`src/rtl/vx_div_pool.sv`:
```
// Multi-unit radix-2 restoring divide pool with RISC-V M semantics.
// Results leave in issue order through an index FIFO; units that finish early wait in DONE.
module vx_div_pool #(
  parameter int XLEN      = 32,
  parameter int NUM_LANES = 4,
  parameter int NUM_UNITS = 2,
  parameter int TAG_WIDTH = 16
) (
  input  logic                      clk,
  input  logic                      reset,
  input  logic                      valid_in,
  output logic                      ready_in,
  input  logic                      is_signed_in,
  input  logic                      is_rem_in,
  input  logic [NUM_LANES*XLEN-1:0] numer_in,
  input  logic [NUM_LANES*XLEN-1:0] denom_in,
  input  logic [TAG_WIDTH-1:0]      tag_in,
  output logic                      valid_out,
  input  logic                      ready_out,
  output logic [NUM_LANES*XLEN-1:0] result_out,
  output logic [TAG_WIDTH-1:0]      tag_out,
  output logic                      busy_out
);

  localparam int IW = (NUM_UNITS > 1) ? $clog2(NUM_UNITS) : 1;
  localparam int CW = $clog2(XLEN);
  localparam int FW = $clog2(NUM_UNITS + 1);

  localparam logic [1:0] S_IDLE = 2'd0;
  localparam logic [1:0] S_BUSY = 2'd1;
  localparam logic [1:0] S_DONE = 2'd2;

  localparam logic [XLEN-1:0] MIN_NEG = {1'b1, {(XLEN-1){1'b0}}};

  // Per-unit control
  logic [1:0]           r_state [NUM_UNITS];
  logic [CW-1:0]        r_cnt   [NUM_UNITS];
  logic                 r_sgn   [NUM_UNITS];
  logic                 r_isrem [NUM_UNITS];
  logic [TAG_WIDTH-1:0] r_tag   [NUM_UNITS];

  // Per-unit, per-lane datapath
  logic [XLEN-1:0] r_quo   [NUM_UNITS][NUM_LANES];
  logic [XLEN-1:0] r_rem   [NUM_UNITS][NUM_LANES];
  logic [XLEN-1:0] r_dmag  [NUM_UNITS][NUM_LANES];
  logic [XLEN-1:0] r_numer [NUM_UNITS][NUM_LANES];
  logic            r_nneg  [NUM_UNITS][NUM_LANES];
  logic            r_dneg  [NUM_UNITS][NUM_LANES];
  logic            r_dz    [NUM_UNITS][NUM_LANES];
  logic            r_ovf   [NUM_UNITS][NUM_LANES];

  // Order FIFO
  logic [IW-1:0] r_fifo [NUM_UNITS];
  logic [IW-1:0] r_wptr;
  logic [IW-1:0] r_rptr;
  logic [FW-1:0] r_count;

  logic          w_found;
  logic          w_busy_any;
  logic [IW-1:0] w_sel;
  logic          w_push;
  logic          w_pop;
  logic [IW-1:0] w_head;

  logic [XLEN-1:0] w_nraw [NUM_LANES];
  logic [XLEN-1:0] w_draw [NUM_LANES];
  logic [XLEN-1:0] w_nmag [NUM_LANES];
  logic [XLEN-1:0] w_dmag [NUM_LANES];
  logic            w_nneg [NUM_LANES];
  logic            w_dneg [NUM_LANES];
  logic            w_dz   [NUM_LANES];
  logic            w_ovf  [NUM_LANES];
  logic            w_allz;

  logic [XLEN:0]   w_sh   [NUM_UNITS][NUM_LANES];
  logic [XLEN:0]   w_diff [NUM_UNITS][NUM_LANES];

  logic [XLEN-1:0] w_q [NUM_LANES];
  logic [XLEN-1:0] w_r [NUM_LANES];

  always_comb begin
    w_found    = 1'b0;
    w_busy_any = 1'b0;
    w_sel      = '0;
    for (int unsigned u = 0; u < NUM_UNITS; u++) begin
      if (r_state[u] != S_IDLE) begin
        w_busy_any = 1'b1;
      end else if (!w_found) begin
        w_found = 1'b1;
        w_sel   = IW'(u);
      end
    end
  end

  assign ready_in = w_found;
  assign busy_out = w_busy_any;
  assign w_push   = valid_in && w_found;
  assign w_head   = r_fifo[r_rptr];
  assign valid_out = (r_count != '0) && (r_state[w_head] == S_DONE);
  assign w_pop    = valid_out && ready_out;
  assign tag_out  = r_tag[w_head];

  always_comb begin
    w_allz = 1'b1;
    for (int unsigned l = 0; l < NUM_LANES; l++) begin
      w_nraw[l] = numer_in[l*XLEN +: XLEN];
      w_draw[l] = denom_in[l*XLEN +: XLEN];
      w_nneg[l] = is_signed_in && w_nraw[l][XLEN-1];
      w_dneg[l] = is_signed_in && w_draw[l][XLEN-1];
      w_nmag[l] = w_nneg[l] ? ('0 - w_nraw[l]) : w_nraw[l];
      w_dmag[l] = w_dneg[l] ? ('0 - w_draw[l]) : w_draw[l];
      w_dz[l]   = (w_draw[l] == '0);
      w_ovf[l]  = is_signed_in && (w_nraw[l] == MIN_NEG) && (w_draw[l] == '1);
      w_allz    = w_allz && w_dz[l];
    end
  end

  // r_quo starts as the dividend magnitude and shifts left as quotient bits enter
  always_comb begin
    for (int unsigned u = 0; u < NUM_UNITS; u++) begin
      for (int unsigned l = 0; l < NUM_LANES; l++) begin
        w_sh[u][l]   = {r_rem[u][l], r_quo[u][l][XLEN-1]};
        w_diff[u][l] = w_sh[u][l] - {1'b0, r_dmag[u][l]};
      end
    end
  end

  always_comb begin
    for (int unsigned l = 0; l < NUM_LANES; l++) begin
      w_q[l] = r_quo[w_head][l];
      w_r[l] = r_rem[w_head][l];
      if (r_sgn[w_head]) begin
        if (r_nneg[w_head][l] ^ r_dneg[w_head][l]) w_q[l] = '0 - w_q[l];
        if (r_nneg[w_head][l]) w_r[l] = '0 - w_r[l];
      end
      if (r_dz[w_head][l]) begin
        w_q[l] = '1;
        w_r[l] = r_numer[w_head][l];
      end else if (r_ovf[w_head][l]) begin
        w_q[l] = r_numer[w_head][l];
        w_r[l] = '0;
      end
      result_out[l*XLEN +: XLEN] = r_isrem[w_head] ? w_r[l] : w_q[l];
    end
  end

  always_ff @(posedge clk) begin
    if (reset) begin
      for (int unsigned u = 0; u < NUM_UNITS; u++) begin
        r_state[u] <= S_IDLE;
        r_cnt[u]   <= '0;
        r_fifo[u]  <= '0;
      end
      r_wptr  <= '0;
      r_rptr  <= '0;
      r_count <= '0;
    end else begin
      for (int unsigned u = 0; u < NUM_UNITS; u++) begin
        case (r_state[u])
          S_IDLE: begin
            if (w_push && (w_sel == IW'(u))) begin
              r_state[u] <= w_allz ? S_DONE : S_BUSY;
              r_cnt[u]   <= '0;
            end
          end
          S_BUSY: begin
            r_cnt[u] <= r_cnt[u] + CW'(1);
            if (r_cnt[u] == CW'(XLEN-1)) r_state[u] <= S_DONE;
          end
          S_DONE: begin
            if (w_pop && (w_head == IW'(u))) r_state[u] <= S_IDLE;
          end
          default: r_state[u] <= S_IDLE;
        endcase
      end
      if (w_push) begin
        r_fifo[r_wptr] <= w_sel;
        r_wptr <= (r_wptr == IW'(NUM_UNITS-1)) ? '0 : r_wptr + IW'(1);
      end
      if (w_pop) begin
        r_rptr <= (r_rptr == IW'(NUM_UNITS-1)) ? '0 : r_rptr + IW'(1);
      end
      case ({w_push, w_pop})
        2'b10:   r_count <= r_count + FW'(1);
        2'b01:   r_count <= r_count - FW'(1);
        default: r_count <= r_count;
      endcase
    end
  end

  always_ff @(posedge clk) begin
    for (int unsigned u = 0; u < NUM_UNITS; u++) begin
      if ((r_state[u] == S_IDLE) && w_push && (w_sel == IW'(u))) begin
        r_sgn[u]   <= is_signed_in;
        r_isrem[u] <= is_rem_in;
        r_tag[u]   <= tag_in;
        for (int unsigned l = 0; l < NUM_LANES; l++) begin
          r_quo[u][l]   <= w_nmag[l];
          r_rem[u][l]   <= '0;
          r_dmag[u][l]  <= w_dmag[l];
          r_numer[u][l] <= w_nraw[l];
          r_nneg[u][l]  <= w_nneg[l];
          r_dneg[u][l]  <= w_dneg[l];
          r_dz[u][l]    <= w_dz[l];
          r_ovf[u][l]   <= w_ovf[l];
        end
      end else if (r_state[u] == S_BUSY) begin
        for (int unsigned l = 0; l < NUM_LANES; l++) begin
          if (!w_diff[u][l][XLEN]) begin
            r_rem[u][l] <= w_diff[u][l][XLEN-1:0];
            r_quo[u][l] <= {r_quo[u][l][XLEN-2:0], 1'b1};
          end else begin
            r_rem[u][l] <= w_sh[u][l][XLEN-1:0];
            r_quo[u][l] <= {r_quo[u][l][XLEN-2:0], 1'b0};
          end
        end
      end
    end
  end

endmodule

```
`config.mk`:
```
export PLATFORM = ihp-sg13g2
export DESIGN_NAME = vx_div_pool
export DESIGN_NICKNAME = d
export VERILOG_FILES = /design/src/rtl/vx_div_pool.sv
export SDC_FILE = /design/constraint.sdc
export NUM_CORES = 2
export LEC_CHECK = 0
export BUFFER_PORTS_ARGS = -buffer_cell sg13g2_buf_2
export CAP_MARGIN = 20
export CORE_MARGIN = 30
export CORE_UTILIZATION = 68
export CTS_CLUSTER_DIAMETER = 200
export CTS_CLUSTER_SIZE = 5
export DETAILED_ROUTE_END_ITERATION = 10
export GPL_TIMING_DRIVEN = 1
export MAX_ROUTING_LAYER = Metal4
export PLACE_DENSITY_LB_ADDON = 0.25
export SLEW_MARGIN = 0
export SYNTH_ARGS = -nofsm -noshare
export SYNTH_HDL_FRONTEND = slang
export SYNTH_SLANG_ARGS = --single-unit
```
`constraint.sdc`:
```
create_clock -name clk -period 8.8 [get_ports clk]
set_input_delay 0.44 -clock clk [delete_from_list [all_inputs] [get_ports clk]]
set_output_delay 0.44 -clock clk [all_outputs]
set_load 0.02 [all_outputs]
```
`ihp-sg13g2_excerpts/config.mk`:
```
# Excerpt of ihp-sg13g2/config.mk
# The design's config.mk overrides what is set with ?=.
export DONT_USE_CELLS += \
sg13g2_lgcp_1 \
sg13g2_sighold \
sg13g2_slgcp_1 \
sg13g2_dfrbp_2
export CORE_MARGIN ?= 17.5
export PLACE_DENSITY ?= 0.65
export MIN_ROUTING_LAYER    ?= Metal2
export MAX_ROUTING_LAYER    ?= Metal5
```
`ihp-sg13g2_excerpts/tech.lef`:
```
# Excerpt of ihp-sg13g2/lef/sg13g2_tech.lef
LAYER Metal2
  TYPE ROUTING ;
  DIRECTION VERTICAL ;
  PITCH 0.48 ;
  WIDTH 0.20 ;
END Metal2
LAYER Metal3
  TYPE ROUTING ;
  DIRECTION HORIZONTAL ;
  PITCH 0.42 ;
  WIDTH 0.20 ;
END Metal3
LAYER Metal4
  TYPE ROUTING ;
  DIRECTION VERTICAL ;
  PITCH 0.48 ;
  WIDTH 0.20 ;
END Metal4
LAYER Metal5
  TYPE ROUTING ;
  DIRECTION HORIZONTAL ;
  PITCH 0.42 ;
  WIDTH 0.20 ;
END Metal5
# Excerpt of ihp-sg13g2/lef/sg13g2_stdcell.lef
SITE CoreSite
  CLASS CORE ;
  SIZE 0.48 BY 3.78 ;
END CoreSite
```
`ihp-sg13g2_excerpts/setRC.tcl`:
```
# Excerpt of ihp-sg13g2/setRC.tcl
# kohm/um and pF/um, for estimates until the routed wires are extracted.
set_layer_rc -layer Metal2 -resistance 2.53519E-03 -capacitance 1.69121E-04
set_layer_rc -layer Metal3 -resistance 1.54329E-03 -capacitance 1.82832E-04
set_layer_rc -layer Metal4 -resistance 6.31424E-04 -capacitance 1.66454E-04
set_layer_rc -layer Metal5 -resistance 6.84051E-04 -capacitance 8.57431E-05
set_wire_rc -signal -resistance 2.07259E-03 -capacitance 1.73072E-04
set_wire_rc -clock -resistance 2.48603E-03 -capacitance 1.44812E-04
```
`ihp-sg13g2_excerpts/cells.lib`:
```
/* Parts of the Liberty data used for synthesis and timing (excerpt, values as in the source).
   Cells: for some kinds of gate, the type with the most total area after synthesis. Some cells of
   the worst setup path after synthesis are included. Some of that path's arcs have their delay
   table, with only the index points near the path's slews and loads. Where several tables fit an
   arc's edges, the slowest sets its delay; tables that set no delay on this path are left out.
   Other cells, attributes and tables are omitted. */
/* ihp-sg13g2/lib/sg13g2_stdcell_typ_1p20V_25C.lib */
library (sg13g2_stdcell_typ_1p20V_25C) {
  delay_model : table_lookup;
  capacitive_load_unit (1,pf);
  leakage_power_unit : "1pW";
  time_unit : "1ns";
  voltage_unit : "1V";
  nom_temperature : 25;
  nom_voltage : 1.2;
  operating_conditions (sg13g2_stdcell_typ_1p20V_25C) {
    process : 1;
    temperature : 25;
    voltage : 1.2;
  }
  lu_table_template (TIMING_DELAY_7x7ds1) {
    variable_1 : input_net_transition;
    variable_2 : total_output_net_capacitance;
  }
  cell (sg13g2_buf_1) {
    area : 7.2576;
    cell_leakage_power : 110.317;
    pin (X) {
      direction : "output";
      function : "A";
      max_capacitance : 0.3;
    }
    pin (A) {
      direction : "input";
      capacitance : 0.00226339;
      rise_capacitance : 0.00229273;
      fall_capacitance : 0.00223405;
    }
  }
  cell (sg13g2_buf_2) {
    area : 9.072;
    pin (X) {
      direction : "output";
      function : "A";
      max_capacitance : 0.6;
      timing () {
        related_pin : "A";
        timing_sense : positive_unate;
        timing_type : combinational;
        cell_fall (TIMING_DELAY_7x7ds1) {
          index_1 ("0.0186, 0.0966");
          index_2 ("0.001, 0.0468, 0.078");
          values ( \
            "0.0610477, 0.122568, 0.157706", \
            "0.0973287, 0.160149, 0.195372" \
          );
        }
      }
    }
    pin (A) {
      direction : "input";
      capacitance : 0.00261926;
      rise_capacitance : 0.002663;
      fall_capacitance : 0.00257552;
    }
  }
  cell (sg13g2_dfrbpq_1) {
    area : 48.9888;
    cell_leakage_power : 510.516;
    pin (Q) {
      direction : "output";
      function : "IQ";
      max_capacitance : 0.3;
      timing () {
        related_pin : "CLK";
        timing_sense : non_unate;
        timing_type : rising_edge;
        cell_rise (TIMING_DELAY_7x7ds1) {
          index_1 ("0.0186, 0.0966");
          index_2 ("0.001, 0.0234");
          values ( \
            "0.156312, 0.221556", \
            "0.193883, 0.259702" \
          );
        }
      }
    }
    pin (CLK) {
      direction : "input";
      capacitance : 0.00276968;
      rise_capacitance : 0.00296935;
      fall_capacitance : 0.00253673;
    }
    pin (D) {
      direction : "input";
      capacitance : 0.00141962;
      rise_capacitance : 0.00140953;
      fall_capacitance : 0.00142972;
    }
    pin (RESET_B) {
      direction : "input";
      capacitance : 0.00508666;
      rise_capacitance : 0.00509659;
      fall_capacitance : 0.00507838;
    }
    ff (IQ,IQN) {
      clear : "RESET_B'";
      clocked_on : "CLK";
      next_state : "D";
    }
  }
  cell (sg13g2_mux2_1) {
    area : 18.144;
    cell_leakage_power : 246.339;
    pin (X) {
      direction : "output";
      function : "(!S*A0)+(S*A1)";
      max_capacitance : 0.3;
      timing () {
        related_pin : "S";
        timing_sense : positive_unate;
        timing_type : combinational;
        when : "(!A0 * A1)";
        cell_fall (TIMING_DELAY_7x7ds1) {
          index_1 ("0.0186, 0.0966");
          index_2 ("0.001, 0.0234, 0.039");
          values ( \
            "0.108231, 0.174103, 0.210186", \
            "0.13872, 0.20482, 0.241274" \
          );
        }
      }
      timing () {
        related_pin : "S";
        timing_sense : negative_unate;
        timing_type : combinational;
        when : "(A0 * !A1)";
        cell_fall (TIMING_DELAY_7x7ds1) {
          index_1 ("0.0186, 0.0966");
          index_2 ("0.001, 0.0234, 0.039");
          values ( \
            "0.138607, 0.204684, 0.240811", \
            "0.171992, 0.237997, 0.274246" \
          );
        }
      }
    }
    pin (A0) {
      direction : "input";
      capacitance : 0.00278055;
      rise_capacitance : 0.00282301;
      fall_capacitance : 0.00273808;
    }
    pin (A1) {
      direction : "input";
      capacitance : 0.00288461;
      rise_capacitance : 0.0029269;
      fall_capacitance : 0.00284232;
    }
    pin (S) {
      direction : "input";
      capacitance : 0.00505031;
      rise_capacitance : 0.00509659;
      fall_capacitance : 0.00500403;
    }
  }
  cell (sg13g2_nor4_2) {
    area : 21.7728;
    pin (Y) {
      direction : "output";
      function : "!(A+B+C+D)";
      max_capacitance : 0.6;
      timing () {
        related_pin : "B";
        timing_sense : negative_unate;
        timing_type : combinational;
        cell_rise (TIMING_DELAY_7x7ds1) {
          index_1 ("0.0186, 0.0966");
          index_2 ("0.001, 0.0468, 0.078");
          values ( \
            "0.106402, 0.381209, 0.565723", \
            "0.131772, 0.407908, 0.592791" \
          );
        }
      }
    }
    pin (A) {
      direction : "input";
      capacitance : 0.00575888;
      rise_capacitance : 0.00569235;
      fall_capacitance : 0.0058254;
    }
    pin (B) {
      direction : "input";
      capacitance : 0.00571716;
      rise_capacitance : 0.00569981;
      fall_capacitance : 0.0057345;
    }
    pin (C) {
      direction : "input";
      capacitance : 0.00567206;
      rise_capacitance : 0.00570015;
      fall_capacitance : 0.00564397;
    }
    pin (D) {
      direction : "input";
      capacitance : 0.00553397;
      rise_capacitance : 0.00571868;
      fall_capacitance : 0.00534926;
    }
  }
  cell (sg13g2_o21ai_1) {
    area : 9.072;
    cell_leakage_power : 126.64;
    pin (Y) {
      direction : "output";
      function : "!((A1+A2)*B1)";
      max_capacitance : 0.3;
    }
    pin (A1) {
      direction : "input";
      capacitance : 0.00337155;
      rise_capacitance : 0.00346418;
      fall_capacitance : 0.00327892;
    }
    pin (A2) {
      direction : "input";
      capacitance : 0.0033406;
      rise_capacitance : 0.00352754;
      fall_capacitance : 0.00315366;
    }
    pin (B1) {
      direction : "input";
      capacitance : 0.00320963;
      rise_capacitance : 0.00329962;
      fall_capacitance : 0.00311964;
    }
  }
  cell (sg13g2_or3_1) {
    area : 12.7008;
    pin (X) {
      direction : "output";
      function : "(A+B+C)";
      max_capacitance : 0.3;
      timing () {
        related_pin : "A";
        timing_sense : positive_unate;
        timing_type : combinational;
        cell_fall (TIMING_DELAY_7x7ds1) {
          index_1 ("0.0186, 0.0966");
          index_2 ("0.001, 0.0234");
          values ( \
            "0.132965, 0.207909", \
            "0.159973, 0.235072" \
          );
        }
      }
    }
    pin (A) {
      direction : "input";
      capacitance : 0.00259423;
      rise_capacitance : 0.00260481;
      fall_capacitance : 0.00258366;
    }
    pin (B) {
      direction : "input";
      capacitance : 0.00252763;
      rise_capacitance : 0.00256438;
      fall_capacitance : 0.00249088;
    }
    pin (C) {
      direction : "input";
      capacitance : 0.00240308;
      rise_capacitance : 0.00249939;
      fall_capacitance : 0.00230678;
    }
  }
  cell (sg13g2_xnor2_1) {
    area : 14.5152;
    cell_leakage_power : 194.767;
    pin (Y) {
      direction : "output";
      function : "!(A^B)";
      max_capacitance : 0.3;
    }
    pin (A) {
      direction : "input";
      capacitance : 0.00562179;
      rise_capacitance : 0.00565498;
      fall_capacitance : 0.0055886;
    }
    pin (B) {
      direction : "input";
      capacitance : 0.00508831;
      rise_capacitance : 0.00510961;
      fall_capacitance : 0.00506701;
    }
  }
  cell (sg13g2_xor2_1) {
    area : 14.5152;
    pin (X) {
      direction : "output";
      function : "(A^B)";
      max_capacitance : 0.3;
      timing () {
        related_pin : "A";
        timing_sense : non_unate;
        timing_type : combinational;
        cell_rise (TIMING_DELAY_7x7ds1) {
          index_1 ("0.0186, 0.0966");
          index_2 ("0.001, 0.0234, 0.039");
          values ( \
            "0.0587262, 0.190667, 0.281033", \
            "0.0873396, 0.223767, 0.314427" \
          );
        }
      }
    }
    pin (A) {
      direction : "input";
      capacitance : 0.00574527;
      rise_capacitance : 0.00581365;
      fall_capacitance : 0.00567688;
    }
    pin (B) {
      direction : "input";
      capacitance : 0.00513561;
      rise_capacitance : 0.00521677;
      fall_capacitance : 0.00505445;
    }
  }
}
```
-- Cells and area after synthesis, for the excerpt's cell types
- instances and area (library cell ; number ; total area (um^2)):
    dfrbpq_1 ; 1113 ; 54524.5
    o21ai_1 ; 1320 ; 11975.0
    mux2_1 ; 632 ; 11467.0
    buf_1 ; 1193 ; 8658.3
    xnor2_1 ; 569 ; 8259.1
    xor2_1 ; 345 ; 5007.7
    buf_2 ; 205 ; 1859.8
    nor4_2 ; 39 ; 849.1
    or3_1 ; 26 ; 330.2
    types not in the excerpt (31) ; 4587 ; 41953.9
    total ; 10029 ; 144884.8

-- Cell delays on the worst setup path before layout
OpenSTA, ideal clock, no wires.
- path kind: flip-flop to output port
- launch clock arrival: 0.0000 ns
- arcs (library cell ; pins ; edge in and out ; input transition (ns) ; fanout ; load capacitance (pF) ; cell delay (ns)):
    dfrbpq_1 ; CLK -> Q ; rise -> rise ; 0.0000 ; 3 ; 0.0112 ; 0.1770
    mux2_1 ; S -> X ; rise -> fall ; 0.0563 ; 1 ; 0.0084 ; 0.1766
    buf_8 ; A -> X ; fall -> fall ; 0.0508 ; 6 ; 0.0418 ; 0.0928
    buf_16 ; A -> X ; fall -> fall ; 0.0320 ; 10 ; 0.0569 ; 0.0795
    mux2_1 ; S -> X ; fall -> fall ; 0.0270 ; 2 ; 0.0083 ; 0.1329
    or3_1 ; A -> X ; fall -> fall ; 0.0503 ; 1 ; 0.0026 ; 0.1492
    buf_2 ; A -> X ; fall -> fall ; 0.0332 ; 6 ; 0.0179 ; 0.0906
    or4_1 ; C -> X ; fall -> fall ; 0.0406 ; 1 ; 0.0026 ; 0.1796
    buf_2 ; A -> X ; fall -> fall ; 0.0408 ; 5 ; 0.0148 ; 0.0900
    or4_1 ; A -> X ; fall -> fall ; 0.0364 ; 1 ; 0.0026 ; 0.1984
    buf_2 ; A -> X ; fall -> fall ; 0.0408 ; 4 ; 0.0141 ; 0.0890
    nor4_2 ; B -> Y ; fall -> rise ; 0.0353 ; 2 ; 0.0057 ; 0.1402
    [2 not listed] ; n/a ; n/a ; n/a ; n/a ; n/a ; n/a
    o21ai_1 ; B1 -> Y ; rise -> fall ; 0.0621 ; 1 ; 0.0026 ; 0.0495
    buf_2 ; A -> X ; fall -> fall ; 0.0425 ; 3 ; 0.0120 ; 0.0870
    nor2_2 ; A -> Y ; fall -> rise ; 0.0324 ; 3 ; 0.0093 ; 0.0687
    o21ai_1 ; B1 -> Y ; rise -> fall ; 0.0621 ; 2 ; 0.0051 ; 0.0614
    or2_1 ; B -> X ; fall -> fall ; 0.0561 ; 1 ; 0.0026 ; 0.1060
    buf_2 ; A -> X ; fall -> fall ; 0.0274 ; 4 ; 0.0124 ; 0.0806
    nor3_1 ; B -> Y ; fall -> rise ; 0.0326 ; 2 ; 0.0053 ; 0.1140
    nor2b_1 ; B_N -> Y ; rise -> rise ; 0.1104 ; 1 ; 0.0030 ; 0.1210
    nor2_1 ; B -> Y ; rise -> fall ; 0.0500 ; 1 ; 0.0057 ; 0.0434
    xor2_1 ; A -> X ; fall -> rise ; 0.0387 ; 1 ; 0.0035 ; 0.0811
    o21ai_1 ; A2 -> Y ; rise -> fall ; 0.0607 ; 1 ; 0.0032 ; 0.0616
    o21ai_1 ; A2 -> Y ; fall -> rise ; 0.0515 ; 1 ; 0.0200 ; 0.2070
- data arrival time: 2.9454 ns
- required time: 8.3600 ns
- slack: 5.4146 ns

==> summary.txt <==
Run status
  – Outcome: finished with violations
  – Failing checks: fanout limit

GRT
  – Number of global-route vias before repair: 70.5k
  – Gr usage total: 22.3%
  – Grt total ovfl: 0
  – Global-route wire length before repair: about 530 mm
  – Initial antenna violation count: 2
  – Largest net degree at the start of global routing: 17

Synthesis
  – Sequential-to-total area share from yosys stat: a little under two fifths
  – Flops & latches, synth: between 1k and 1.5k
  – Post-synthesis cell type count: 40
  – Mapped Cells: approximately 10k
  – Post-Syn Area: 0.145 mm²
  – Syn avg cell area: 14.4 µm²
  – Synth warn: 1

Routing
  – Routed wl Metal3: 173 mm
  – DR iter-0 viols: 5942
  – Post-DR wirelength/cell: 32.3 µm
  – Vias after detailed routing: 72.7k
  – Remaining DRCs: 0
  – Antenna Nets Post-Route: 0
  – WL Metal2: 161 mm
  – WL final: approximately 360 mm
  – Metal4 Routed Length: about 22 mm
  – Vias per cell: 6.60
  – First-pass detailed-route iteration total: 7

Power and ir drop
  – Max VDD drop: 4.12 mV
  – P_leak: 4.36 µW
  – P per Cell Area: between 100 and 150 mW/mm²

Placement
  – Placer Congestion: 0.723
  – I/O Buffers: roughly 420
  – Post-DP HPWL: roughly 280 mm
  – Placed inst area: 0.149 mm²

Die
  – FP Rows: 122
  – Initial Util: 68.1%
  – Core footprint: 0.213 mm²
  – I/O pins: 425
  – DIE AREA: ~0.27 mm²
  – Tap cells: 0
  – Chip width: about 520 µm
  – Die height: 522 µm

Setup path
  – Worst Path Required: ~8400 ps
  – Critical Path Sink Type: output port
  – WS Path Type: register to output port
  – Critical path arrival: 4770 ps
  – Cell-by-cell trace of the critical path: mux2_1, buf_1, buf_1, buf_1, buf_1, buf_1, mux2_1, nor4_2, nand4_1, nand2b_1, or3_1, nor4_2, nand2b_1, nor2_2, o21ai_1, nor2_2, o21ai_1, or2_1, nor3_1, nor2_1, xor2_1, o21ai_1, o21ai_1, buf_2
  – Max incr delay on CP: 310 ps
  – Reg2reg start: r_rem[0][97]$_DFFE_PP_
  – Max stage delay cell, worst path: buf_1
  – Worst path most repeated cell: buf_1
  – Startpoint types: register
  – Worst R2R Setup Slack: 4070 ps
  – Maximum fanout along the worst path: 8

Flow run
  – Max_cap viols: 0

CTS
  – Clock Sinks: approximately 1.1k
  – Post-CTS Hold Buffers: 0
  – CTS Buffer Depth: 4
  – Clock transition at path regs: roughly 20 ps
  – Num CTS Buffers: 272
  – Postcts setup bufs: 0
  – Post_cts resized: 0
  – Depth of the CTS H-tree: 5
  – Clock latency at the later pin of the worst-skew pair: 440 ps
  – CTS tree: built
  – Root buf cell: buf_16

STA
  – Setup tns final: 0 ps
  – Slew HR: 64.2%
  – Final min period: roughly 5200 ps
  – Final setup vio count: 0
  – RSZ-0062 raised after global routing: false
  – Least-Margin Pin Slew: 896 ps
  – Final Hold Fails: 0
  – Maximum clock frequency: 192 MHz
  – Skew final: between 20 and 25 ps
  – Pins over their fanout limit: 1
  – Final Max Tran Viols: 0
  – Fin crit share: 59.2%

Min path
  – Worst Hold Class: input pin to register
  – Critical hold path startpoint: reset

Cells and area
  – Nets: around 11k
  – Fin area: 0.161 mm²
  – Share of cells above drive strength 1: 7.82%
  – Post-layout util: 75.8%
  – Area delta synth->final: 11.3%
## sequential cells by signal (all words and copies together) (netlist names), named ones only
name / flops
r_numer: 256
r_dmag: 256
r_nneg: 8
r_tag: 32
r_ovf: 8
r_count: 2
r_state: 4
r_sgn: 2
r_fifo: 2
r_rem: 256
r_isrem: 2
r_quo: 256
r_dz: 8
r_rptr: 1
r_wptr: 1
r_dneg: 8
r_cnt: 10
## area by class of cell
| class | count | area, µm² |
|---|---|---|
| antenna | 2 | 10.9 |
| clock inverter | 1 | 7.26 |
| tie | 1113 | 8080 |
| inverter | 247 | 1350 |
| clock buffer | 273 | 12400 |
| multi-input combinational | 7125 | 75900 |
| fill | 8980 | 51500 |
| sequential | 1113 | 54500 |
| timing repair buffer | 1141 | 9050 |
## cell usage in the layout, fill, tap and decap left out
cell type  count
dfrbpq_1    1113
nand2b_2      22
nor2b_2       11
xor2_1       345
nor2_1       663
inv_2          2
nor3_2        40
nand2_1      993
buf_16       273
mux2_1       632
or3_1         26
nor2b_1      178
nand2_2        1
nor4_1        37
nand4_1      131
and3_1        23
nor2_2        38
nor3_1       213
tiehi       1113
nand3b_1      51
inv_1        246
a221oi_1      46
xnor2_1      569
nand2b_1     372
a22oi_1      444
nor4_2        39
nand3_1      174
a21o_1        64
a21oi_2       10
buf_1        717
and4_1        17
or2_1         76
a21oi_1      414
and2_1       103
antennanp      2
a21o_2         1
or4_1         72
buf_2        424
o21ai_1     1320
## path summary, 6_finish.rpt
check,endpoint,depth (start not counted)
max,result_out[31],24
min,r_cnt[0][1]$_SDFFCE_PN0P_,2
max reg2reg,r_rem[0][116]$_DFFE_PP_,23
min reg2reg,r_numer[1][61]$_DFFE_PP_,2
## stage by stage
| stage | setup WS (ps) | hold WS (ps) | total power (µW) | instances |
|---|---|---|---|---|
| floorplan | 5410 | 262 | 14700 | 11100 |
| global placement | 4300 | 271 | 15800 | 10700 |
| detailed placement | 4190 | 276 | 16000 | 10700 |
| CTS | 3540 | 80.9 | 22500 | 11000 |
| global route | 3160 | 76.2 | 23600 | 11000 |
| finish | 3590 | 177 | 22800 | 11000 |
## report_power, final
part | internal, µW | switching [µW]
Clock | 4500 | 1920
Combinational | 2690 | 4030
Sequential | 8560 | 1050
Total | 15700 | 7000
## cell usage after synthesis
cell         n  area share [%]
a21o_1      64            0.56
a21o_2       1           0.010
a21oi_1    414             2.6
a21oi_2     10            0.10
a221oi_1    46            0.46
a22oi_1    444             3.3
and2_1     103            0.64
and3_1      23            0.20
and4_1      17            0.17
buf_1     1193             6.0
buf_16       7            0.22
buf_2      205             1.3
buf_4      102             1.0
buf_8       36            0.59
dfrbpq_1  1113              38
inv_1      246            0.92
inv_2        1          0.0050
mux2_1     632             7.9
nand2_1    993             5.0
nand2_2      1          0.0075
nand2b_1   372             2.3
nand2b_2    22            0.22
nand3_1    174             1.1
nand3b_1    51            0.45
nand4_1    131            0.98
nor2_1     663             3.3
nor2_2      38            0.29
nor2b_1    178             1.1
nor2b_2     11           0.096
nor3_1     213             1.3
nor3_2      40            0.45
nor4_1      37            0.28
nor4_2      39            0.59
o21ai_1   1320             8.3
or2_1       76            0.48
or3_1       26            0.23
or4_1       72            0.72
tiehi        1          0.0050
xnor2_1    569             5.7
xor2_1     345             3.5
## worst max-delay path, delay by kind of cell (launching register included)
kind                      cells  cell delay [ps]
AOI/OAI and AO/OA             4              450
muxes                         2              490
xor gates and xnor gates      1              100
DFF                           1              190
and+or+nand+nor              11             1660
buffers and inverters         6             1420
## logic make-up (layout without fill, tap and decap cells)
kind of cell           count (synthesis)  after routing  share of synthesized area [%]
AO/OA/AOI/OAI                       2299           2299                           15.3
XOR/XNOR                             914            914                           9.16
buffers and inverters               1790           1662                           10.0
flip-flops                          1113           1113                           37.6
multiplexers                         632            632                           7.91
other                                  1           1115                        0.00501
AND/OR/NAND/NOR                     3280           3280                           20.0
## metal layers
layer / part of all wire (%) / GRT usage, %
Metal2: 45 / 36.3
Metal3: 49 / 28.4
Metal5: 0 / -
Metal4: 6.1 / 0.521
Note: power is estimated with default switching activity, not from simulation.
